<file path="src/rtl/pattern_tx_pkg.sv">
// Shared state encoding and default sizing for the serial pattern transmitter.
package pattern_tx_pkg;

  localparam int WIDTH_DEF    = 6;
  localparam int REPEAT_W_DEF = 4;

  typedef enum logic [1:0] {
    S_IDLE  = 2'd0,
    S_LOAD  = 2'd1,
    S_SHIFT = 2'd2,
    S_DONE  = 2'd3
  } state_t;

endpackage

</file>
<file path="src/rtl/pattern_tx_shreg.sv">
// Parallel-load, shift-left register exposing its MSB; load wins over shift.
// Latency: 1 cycle from load to MSB; no backpressure, the enables are obeyed every cycle.
module pattern_shreg
  import pattern_tx_pkg::*;
#(
  parameter int WIDTH = WIDTH_DEF
) (
  input  logic             clk,
  input  logic             rst,
  input  logic             load,
  input  logic             shift,
  input  logic [WIDTH-1:0] din,
  output logic             msb
);

  logic [WIDTH-1:0] shreg;

  always_ff @(posedge clk or posedge rst) begin
    if (rst) begin
      shreg <= '0;
    end else if (load) begin
      shreg <= din;
    end else if (shift) begin
      shreg <= {shreg[WIDTH-2:0], 1'b0};
    end
  end

  assign msb = shreg[WIDTH-1];

endmodule

</file>
<file path="src/rtl/pattern_tx.sv">
// Serial pattern transmitter: sends a captured pattern MSB-first, repeat_cnt+1 times back-to-back.
// Latency: first bit 2 cycles after the accept edge, busy for N+3 cycles; no backpressure, start ignored while busy.
module pattern_tx
  import pattern_tx_pkg::*;
#(
  parameter int WIDTH    = WIDTH_DEF,
  parameter int REPEAT_W = REPEAT_W_DEF
) (
  input  logic                clk,
  input  logic                rst,
  input  logic                start,
  input  logic [WIDTH-1:0]    pattern,
  input  logic [REPEAT_W-1:0] repeat_cnt,
  output logic                dout,
  output logic                valid,
  output logic                busy,
  output logic                done
);

  localparam int CW = $clog2(WIDTH);
  localparam logic [CW-1:0] LAST_BIT = CW'(WIDTH - 1);

  state_t              state;
  logic [WIDTH-1:0]    hold;
  logic [REPEAT_W-1:0] rep;
  logic [CW-1:0]       bitcnt;

  logic             sh_load;
  logic             sh_shift;
  logic [WIDTH-1:0] sh_din;
  logic             sh_msb;

  // The shift register is loaded from the live pattern on accept and from
  // the hold copy on each repeat, so later pattern changes never leak in.
  always_comb begin
    sh_load  = 1'b0;
    sh_shift = 1'b0;
    sh_din   = hold;
    case (state)
      S_IDLE: begin
        sh_load = start;
        sh_din  = pattern;
      end
      S_SHIFT: begin
        sh_shift = 1'b1;
        sh_load  = (bitcnt == '0) && (rep != '0);
      end
      default: ;
    endcase
  end

  pattern_shreg #(.WIDTH(WIDTH)) u_shreg (
    .clk   (clk),
    .rst   (rst),
    .load  (sh_load),
    .shift (sh_shift),
    .din   (sh_din),
    .msb   (sh_msb)
  );

  always_ff @(posedge clk or posedge rst) begin
    if (rst) begin
      state  <= S_IDLE;
      hold   <= '0;
      rep    <= '0;
      bitcnt <= '0;
      dout   <= 1'b0;
      valid  <= 1'b0;
      busy   <= 1'b0;
      done   <= 1'b0;
    end else begin
      dout  <= 1'b0;
      valid <= 1'b0;
      done  <= 1'b0;
      case (state)
        S_IDLE: begin
          busy <= 1'b0;
          if (start) begin
            hold  <= pattern;
            rep   <= repeat_cnt;
            busy  <= 1'b1;
            state <= S_LOAD;
          end
        end
        S_LOAD: begin
          bitcnt <= LAST_BIT;
          state  <= S_SHIFT;
        end
        S_SHIFT: begin
          dout  <= sh_msb;
          valid <= 1'b1;
          if (bitcnt == '0) begin
            if (rep != '0) begin
              rep    <= rep - REPEAT_W'(1);
              bitcnt <= LAST_BIT;
            end else begin
              state <= S_DONE;
            end
          end else begin
            bitcnt <= bitcnt - CW'(1);
          end
        end
        S_DONE: begin
          done  <= 1'b1;
          state <= S_IDLE;
        end
        default: begin
          busy  <= 1'b0;
          state <= S_IDLE;
        end
      endcase
    end
  end

endmodule

</file>
<file path="config.mk">
export PLATFORM = asap7
export DESIGN_NAME = pattern_tx
export DESIGN_NICKNAME = d
export VERILOG_FILES = /design/src/rtl/pattern_tx_pkg.sv /design/src/rtl/pattern_tx_shreg.sv /design/src/rtl/pattern_tx.sv
export SDC_FILE = /design/constraint.sdc
export NUM_CORES = 1
export LEC_CHECK = 0
export ABC_AREA = 0
export BUFFER_PORTS_ARGS = -buffer_cell BUFx3_ASAP7_75t_R
export CAP_MARGIN = 20
export CELL_PAD_IN_SITES_DETAIL_PLACEMENT = 1
export CELL_PAD_IN_SITES_GLOBAL_PLACEMENT = 1
export CORE_ASPECT_RATIO = 1.5
export CORE_UTILIZATION = 25
export CORNER = BC
export CTS_CLUSTER_SIZE = 14
export DETAILED_ROUTE_END_ITERATION = 10
export PLACE_DENSITY_LB_ADDON = 0.1
export SLEW_MARGIN = 20
export SYNTH_ARGS = -nofsm -noshare
export SYNTH_HDL_FRONTEND = slang
export SYNTH_SLANG_ARGS = --single-unit
</file>
<file path="constraint.sdc">
# times in ps, capacitances in fF
create_clock -name clk -period 200 [get_ports clk]
set_clock_uncertainty 10 [all_clocks]
set_input_delay 40 -clock clk [delete_from_list [all_inputs] [get_ports clk]]
set_output_delay 40 -clock clk [all_outputs]
set_load 1 [all_outputs]
</file>
==> impl_metrics.yaml, run 1 <==
global_route:
  grt_max_degree: 26
  grt_pass1_wl_um: 702
  grt.total_usage: 0.0456
  gr-total-overflow: 0
  grt_pass1_vias: 1461
layout:
  drive_gt1_frac: 0.311
  utilization: 0.338
  area_growth_syn_to_layout_pct: 32.2
  mostFrequentLayoutCell: "BUFx3"
  instances_no_fill: 273
  nets: 207
  design_area_sq_um: 26.4
  final_cell_mix: "BUFx3 (29), DFFASRHQNx1 (25), TIEHIx1 (25)"
  fill_cells: 455
  antennaDiodeCount: 0
route:
  wl_per_cell_um: 1.51
  dr.pass1.iters: 4
  num_vias: 1442
  drt-initial-drc-count: 22
  drc_errors: 0
  wl_m3_um: 205
  ant_nets: 0
  wl_um: 413
  wl_m4_um: 16
  drt-m2-wl_um: 174
  avgViaCountPerCell: 5.28
logic_synthesis:
  synth_cells: 134
  netlist_area_sq_um: 19.9
  seq_area_frac_synth: 0.475
  ys_seq_elements: 25
  syn_area_per_cell_sq_um: 0.149
  yosys.cell_types.count: 26
  yosysWarningCount: 1
placement:
  gp_congestion: 0.490
  io_buffers: 16
  placedCellCount: 261
  hpwlAfterDp_um: 305
  placed_cell_area_sq_um: 25.3
  dp_slack_ps: 8.24
clocking:
  cts-root-buf: "BUFx4"
  post_cts_resize_count: 0
  htree_levels: 1
  cts_made_buffers: 3
  cts_tree: "built"
  max-clock-path-buffers: 2
  clk_latency_ps: 41
  clk_pin_slew_ps: 20
  clock_sinks: 25
power:
  power.density_nw_per_um2: 11000
  ir_drop_v: 0.00273
  p_leak_nw: 14.3
  total_power_uw: 289
worst_setup_path:
  slowest_stage: "OR5x2"
  cp-start-kind: "flip-flop"
  endpoint_kind: "flip-flop"
  slowest_delay_ps: 53
  path_delay_family: "simple AND/OR/NAND/NOR gates"
  cp_cell_sequence: "AND4x1 -> OR5x2 -> AO221x1 -> AOI22x1"
  required_ps: 218
  path_buf_inv: 0
  crit_fanout: 11
  path_class: "flip-flop to flip-flop"
  crit_arrival_ps: 211
timing:
  fin_crit_ps: 192
  setup_violations: 0
  final_hold_viol_count: 0
  worst_pin_slew_ps: 62.3
  finalCritPeriodShare: 0.961
  whs_ps: 2.08
  max_freq_mhz: 5200
  slew_violations: 0
  finalSetupTns_ps: 0
  rsz0062_at_grt: "no"
  max-slew-margin-rel: 0.805
  layout_setup_ws_ps: 7.77
worst_hold_path:
  hp-class: "input pin to flip-flop"
floorplanning:
  initial_core_util: 0.255
  core_area_sq_um: 78.1
  num_io_pins: 17
  dieArea_sq_um: 120
  die_h_um: 12.9
  num_rows: 40
  die_w_um: 9.29
run:
  cap_violations: 0
status:
  status: "finished, final reports clean"
synth_stat cells:
cell,number,area share
INVx1,16,0.035
OA21x2,10,0.051
OR2x2,2,0.0088
INVx2,1,0.0029
OR4x2,1,0.0058
OAI21x1,2,0.012
TIEHIx1,1,0.0022
NOR2x1,13,0.057
NAND2x1,17,0.075
OR3x1,2,0.0088
AOI21x1,5,0.029
DFFASRHQNx1,25,0.48
AO22x1,1,0.0066
AND4x2,1,0.0058
OR5x2,1,0.0066
AND4x1,2,0.010
BUFx2,4,0.015
OR3x4,1,0.0066
AO21x1,2,0.0088
INVx4,1,0.0044
BUFx6f,2,0.015
AO32x1,5,0.029
AND3x1,2,0.0088
AOI22x1,10,0.073
BUFx3,1,0.0044
AO221x1,6,0.044
worst paths after layout:
check,slack [ps],start,to,depth (start not counted)
min in group asynchronous,6,rst,u_shreg.shreg[2],3
max in group asynchronous,156,rst,rep[2],3
min reg2reg,30,u_shreg.shreg[5],u_shreg.shreg[5],1
max,8,rep[3],u_shreg.shreg[2],4
min,2,start,busy,2
max reg2reg,8,rep[3],u_shreg.shreg[2],4
per-layer routing:
layer,up-vias,part of all wire,global-route usage
M3,43,0.50,0.0884
M6,0,0,0
M5,0,0.039,0.0221
M4,16,0.039,0.0118
M1,558,-,-
M2,825,0.42,0.102
M7,-,0,0
where the power goes:
group	internal, mW	switching, mW
logic	0.0164	0.0169
clock network	0.0428	0.0601
registers	0.149	0.00403
final cells by class:
type / instances / area (sq um) / area share
Multi-Input combinational cell: 83 / 8.91 / 0.338
Clock buffer: 4 / 0.379 / 0.0144
Timing Repair Buffer: 38 / 3.34 / 0.127
Inverter: 18 / 0.846 / 0.0321
Sequential cell: 25 / 9.48 / 0.359
Tap cell: 80 / 2.33 / 0.0884
Tie cell: 25 / 1.09 / 0.0415
kinds of logic (layout without fill, tap and decap cells):
logic type | Yosys count | in the layout | synth area share
other cells | 1 | 25 | 0.00219
compound gates | 41 | 41 | 0.254
simple gates | 42 | 42 | 0.193
buf+inv | 25 | 60 | 0.0760
flops | 25 | 25 | 0.475
repair_timing:
item | 4_1_cts | 5_1_grt
hold endpoints to repair | 1 | 6
hold buffers | 1 | 6
setup endpoints to repair | 0 | 1
setup buffers | 0 | 1
registers in the layout, indices dropped and copies added (netlist names):
signal,count
hold,6
u_shreg.shreg,6
rep,4
bitcnt,3
state,2
busy,1
done,1
dout,1
valid,1
(Power assumes the default switching activity.)
==> run 2, diff against run 1 <==
- ABC_AREA: 0 -> 1
- SLEW_MARGIN: 20 -> 10
==> run 2 against run 1 <==
  * Sequential share of layout area fell by 0.060 points
  * Flip-flop and latch count stayed put
  * Final cell count is 1.8% higher
  * Synthesized area is 0.66% higher
  * Non-clock buffer count decreased by 5
  * Critical path type unchanged
  * Critical endpoint is now u_shreg.shreg[5]
  * Largest power group is now combinational logic
==> impl_metrics.yaml, run 2 <==
floorplanning:
  num_io_pins: 17
  num_rows: 40
  dieArea_sq_um: 121
  die_h_um: 13.0
  core_area_sq_um: 78.7
  die_w_um: 9.32
  initial_core_util: 0.255
route:
  wl_um: 390
  drc_errors: 0
  wl_per_cell_um: 1.40
  num_vias: 1341
  drt-initial-drc-count: 10
  dr.pass1.iters: 2
  avgViaCountPerCell: 4.82
  ant_nets: 0
layout:
  nets: 212
  antennaDiodeCount: 0
  mostFrequentLayoutCell: "BUFx3"
  drive_gt1_frac: 0.258
  area_growth_syn_to_layout_pct: 31.6
  final_cell_mix: "BUFx3 (27), NOR2x1 (26), DFFASRHQNx1 (25), TIEHIx1 (25), INVx1 (18)"
  reg_top3: "hold (6), u_shreg.shreg (6), rep (4)"
logic_synthesis:
  synth_compound_area_frac: 0.225
  syn_area_per_cell_sq_um: 0.143
  synth_largest_area_cell: "DFFASRHQNx1"
  synth_commonest_cells: "NOR2x1 (26), DFFASRHQNx1 (25), INVx1 (18)"
  synthArstFlopShare: 1.00
  synth.top_cell.area_share: 0.472
  yosys.cell_types.count: 24
  ys_seq_elements: 25
  yosysWarningCount: 1
  synth_xor_area_frac: 0.0160
  seq_area_frac_synth: 0.472
  yosysMostFrequentCell: "NOR2x1"
  synth_ff_type: "DFFASRHQNx1"
  synthTopCellsByArea: "DFFASRHQNx1 (47%), NOR2x1 (11%), OAI21x1 (7.6%), AO21x1 (5.7%), AOI21x1 (4.6%)"
  synth_comb_area_leader: "compound AO/OA/AOI/OAI gates"
  synth_fa_ha_area_frac: 0
  netlist_area_sq_um: 20.1
  synth_cells: 140
  yosys.area_share.simple: 0.223
worst_setup_path:
  endpoint_kind: "flip-flop"
  required_ps: 218
  crit_fanout: 6
  cp_cell_sequence: "NAND2x1 -> NOR2x1 -> NOR2x1 -> AOI21x1 -> NOR2x1 -> OAI21x1"
  path_class: "flip-flop to flip-flop"
  slowest_stage: "DFFASRHQNx1"
  critical_path.most_common_cell: "NOR2x1"
  slowest_delay_ps: 55
  cp-start-kind: "flip-flop"
  crit_arrival_ps: 199
clocking:
  max-clock-path-buffers: 2
  clk_pin_slew_ps: 20
  cts-root-buf: "BUFx4"
  clk_latency_ps: 41
  htree_levels: 1
  post_cts_resize_count: 0
  cts_made_buffers: 3
  cts_tree: "built"
  clock_sinks: 25
power:
  sequentialPowerShare: 0.362
  power_switching_uw: 419
  comb_power_share: 0.541
  p_leak_nw: 12.7
  ir_drop_v: 0.00541
  switching_share: 0.402
  p_int_uw: 622
  clkPwrFrac: 0.098
  power.density_nw_per_um2: 39400
  total_power_mw: 1.04
timing:
  slew_violations: 0
  max_freq_mhz: 5510
  fin_crit_ps: 182
  rsz0062_at_grt: "no"
  final_hold_viol_count: 0
  finalCritPeriodShare: 0.908
  worst_pin_slew_ps: 59.1
  layout_setup_ws_ps: 18.4
  max-slew-margin-rel: 0.815
  setup_violations: 0
status:
  status: "finished, final reports clean"
global_route:
  grt.total_usage: 0.0432
  grt_pass1_wl_um: 653
  grt_max_degree: 26
  gr-total-overflow: 0
  grt_pass1_vias: 1425
worst_hold_path:
  hp-class: "input pin to flip-flop"
placement:
  gp_congestion: 0.490
  hpwlAfterDp_um: 311
  io_buffers: 16
  dp_slack_ps: 0.366
run:
  cap_violations: 0
==> run 2: cell count changes after synthesis, moves of 6 or more <==
cell and delta:
AO21x1 +11, AO221x1 -6, AOI22x1 -6, NAND2x1 -7, NOR2x1 +13, OA21x2 -9
OAI21x1 +11
==> run 2: cell type report <==
type / count / area (sq um)
Tie cell: 25 / 1.09
Sequential cell: 25 / 9.48
Multi-Input combinational cell: 92 / 9.32
Inverter: 19 / 0.875
Fill cell: 475 / 52.3
Clock buffer: 4 / 0.379
Tap cell: 80 / 2.33
Timing Repair Buffer: 33 / 2.95
==> run 2: per-layer routing <==
layer  wire, um  global-route usage
M7            0                   0
M6            0                   0
M5           15              0.0197
M4           18              0.0128
M3          221              0.0996
M2          135              0.0776
==> run 2: worst max-delay path, delay by kind of cell, from the launching register on <==
kind	cells	cell delay (ps)
simple gates	4	61
flops	1	55
compound gates	2	40
==> run 2: worst paths after layout <==
path	cells past startpoint	endpoint	slack, ps	startpoint
min	3	hold[2]	4	pattern[2]
min in group asynchronous	3	rep[3]	8	rst
max in group asynchronous	3	u_shreg.shreg[1]	157	rst
max	6	u_shreg.shreg[5]	18	rep[0]
max reg2reg	6	u_shreg.shreg[5]	18	rep[0]
min reg2reg	1	bitcnt[2]	29	bitcnt[2]
==> run 2: power groups by stage <==
stage	Clock, mW	Sequential [mW]	Combinational (mW)
2_1_floorplan	0	0.381	0.467
3_3_place_gp	0	0.387	0.550
3_5_place_dp	0	0.390	0.556
4_1_cts	0.106	0.383	0.560
5_1_grt	0.111	0.383	0.597
6_report	0.102	0.377	0.563
==> run 2: through the flow <==
step                std cells  setup TNS [ps]  cell area (sq um)  hold slack, ps   util
finish                    278               0               26.4            4.32  0.336
global route              278               0               26.4            3.04  0.336
CTS                       277               0               26.3            3.36  0.334
detailed placement        267               0               25.4            29.3  0.323
global placement          267               0               25.4            28.5  0.323
floorplan                 164           -3.72               21.1            26.2      -
==> run 2: logic make-up after synthesis <==
group                     count (synthesis)
xor gates and xnor gates                  2
other                                     1
buffers and inverters                    22
and+or+nand+nor                          49
DFF                                      25
AOI/OAI and AO/OA                        41
==> run 2: what timing repair did <==
item	4_1_cts	5_1_grt
endpoints found under the hold margin	6	0
setup buffers	2	1
endpoints found under the setup margin	4	7
hold buffers	4	0
==> run 3, diff against run 2 <==
- clock period: 200 -> 220 ps (I/O delays scaled with it)
==> run 3 against run 2 <==
  * Critical path depth stayed put
  * Sequential share of layout area rose by 0.83 points
  * Die area unchanged
==> impl_metrics.yaml, run 3 (synthesis gave the netlist of run 2 again) <==
status:
  status: "finished, final reports clean"
layout:
  final_cell_mix: "NOR2x1 (26), BUFx3 (26), DFFASRHQNx1 (25), TIEHIx1 (25), INVx1 (18)"
  area_growth_syn_to_layout_pct: 28.6
  nets: 206
  utilization: 0.328
  reg_top3: "hold (6), u_shreg.shreg (6), rep (4)"
  antennaDiodeCount: 0
  drive_gt1_frac: 0.234
timing:
  finalSetupTns_ps: 0
  whs_ps: 3.65
  max-slew-margin-rel: 0.809
  layout_setup_ws_ps: 16.5
  setup_violations: 0
  finalCritPeriodShare: 0.925
  worst_pin_slew_ps: 61.2
  rsz0062_at_grt: "no"
  max_freq_mhz: 4910
  final_hold_viol_count: 0
  fin_crit_ps: 203
  slew_violations: 0
floorplanning:
  initial_core_util: 0.255
  dieArea_sq_um: 121
  die_h_um: 13.0
  num_io_pins: 17
  num_rows: 40
  core_area_sq_um: 78.7
  die_w_um: 9.32
route:
  drc_errors: 0
  drt-initial-drc-count: 25
  dr.pass1.iters: 3
  wl_per_cell_um: 1.40
  ant_nets: 0
  num_vias: 1316
  wl_um: 380
  avgViaCountPerCell: 4.84
worst_setup_path:
  crit_fanout: 7
  reg2reg_to: "u_shreg.shreg[4]"
  crit_arrival_ps: 221
  endpoint_kind: "flip-flop"
  cp-start-kind: "flip-flop"
  rrSetupSlack_ps: 17
  r2r-start: "state[1]"
  path_class: "flip-flop to flip-flop"
  worst_r2r_path_depth: 6
  required_ps: 238
placement:
  gp_congestion: 0.499
  hpwlAfterDp_um: 303
  dp_slack_ps: 18.5
  io_buffers: 16
power:
  power.density_nw_per_um2: 36100
  clkPwrFrac: 0.099
  sequentialPowerShare: 0.373
  ir_drop_v: 0.00452
  p_leak_nw: 11.9
  switching_share: 0.405
  p_int_uw: 554
  power_switching_uw: 377
  comb_power_share: 0.527
  total_power_uw: 932
clocking:
  max-clock-path-buffers: 2
  cts_tree: "built"
  cts-root-buf: "BUFx4"
  cts_made_buffers: 3
  htree_levels: 1
  clk_pin_slew_ps: 20
  clk_latency_ps: 41
  postCtsSetupBuffers: 0
  clock_sinks: 25
global_route:
  gr-total-overflow: 0
  grt_pass1_wl_um: 656
  grt_pass1_vias: 1412
  grt_max_degree: 26
  grt.total_usage: 0.0429
worst_hold_path:
  min_delay_worst_endpoint: "hold[5]"
  hold_path.startpoint: "pattern[5]"
  hp-class: "input pin to flip-flop"
  hold_depth: 2
run:
  cap_violations: 0
-- run 3: changes by cell type in the layout (fill, tap and decap cells not counted) --
cell    delta
BUFx6f     -2
BUFx3      -1
BUFx2      -3
-- run 3: repair_timing --
item,in CTS,in global routing
hold endpoints to repair,3,0
gates resized for setup,0,0
hold buffers,1,0
-- run 3: worst max-delay path, stage by stage (launching register included) --
cell         delay, ps
DFFASRHQNx1         61
INVx1               20
NAND2x2             19
NOR2x1              21
AOI21x1             30
NOR2x1              15
OAI21x1             12
-- run 3: layout make-up --
type	instances	area (sq um)
Clock buffer	4	0.379
Fill cell	481	52.9
Inverter	19	0.875
Multi-Input combinational cell	92	9.32
Sequential cell	25	9.48
Tap cell	80	2.33
Tie cell	25	1.09
Timing Repair Buffer	27	2.35
-- run 3: through the flow --
| stage | instances | instance area, sq um |
|---|---|---|
| after detailed placement | 267 | 25.4 |
| after CTS | 272 | 25.8 |
| final | 272 | 25.8 |
| after floorplan | 164 | 21.1 |
| after global routing | 272 | 25.8 |
| after global placement | 267 | 25.4 |
-- run 3: power by group through the flow --
stage | logic, mW | clock network (mW) | registers, mW
2_1_floorplan | 0.425 | 0 | 0.346
3_3_place_gp | 0.493 | 0 | 0.353
3_5_place_dp | 0.497 | 0 | 0.355
4_1_cts | 0.499 | 0.0961 | 0.349
5_1_grt | 0.523 | 0.101 | 0.353
6_report | 0.491 | 0.0925 | 0.348
-- run 3: how the worst max path moves through the flow --
| stage | slack (ps) | cells after the start | from | to |
|---|---|---|---|---|
| floorplan | 15 | 7 | state[1] | rep[0] |
| global placement | 22 | 6 | state[1] | u_shreg.shreg[4] |
| detailed placement | 18 | 6 | state[1] | u_shreg.shreg[4] |
| CTS | 15 | 6 | state[1] | u_shreg.shreg[4] |
| global route | 8 | 6 | state[1] | u_shreg.shreg[4] |
| finish | 17 | 6 | state[1] | u_shreg.shreg[4] |
-- run 3: layer usage --
metal / track usage / wire (um) / up-vias
M3: 0.0970 / 208 / 43
M1: - / - / 526
M6: 0 / 0 / 0
M2: 0.0830 / 141 / 734
M5: 0.0179 / 14 / 0
M7: 0 / 0 / -
M4: 0.0101 / 16 / 13
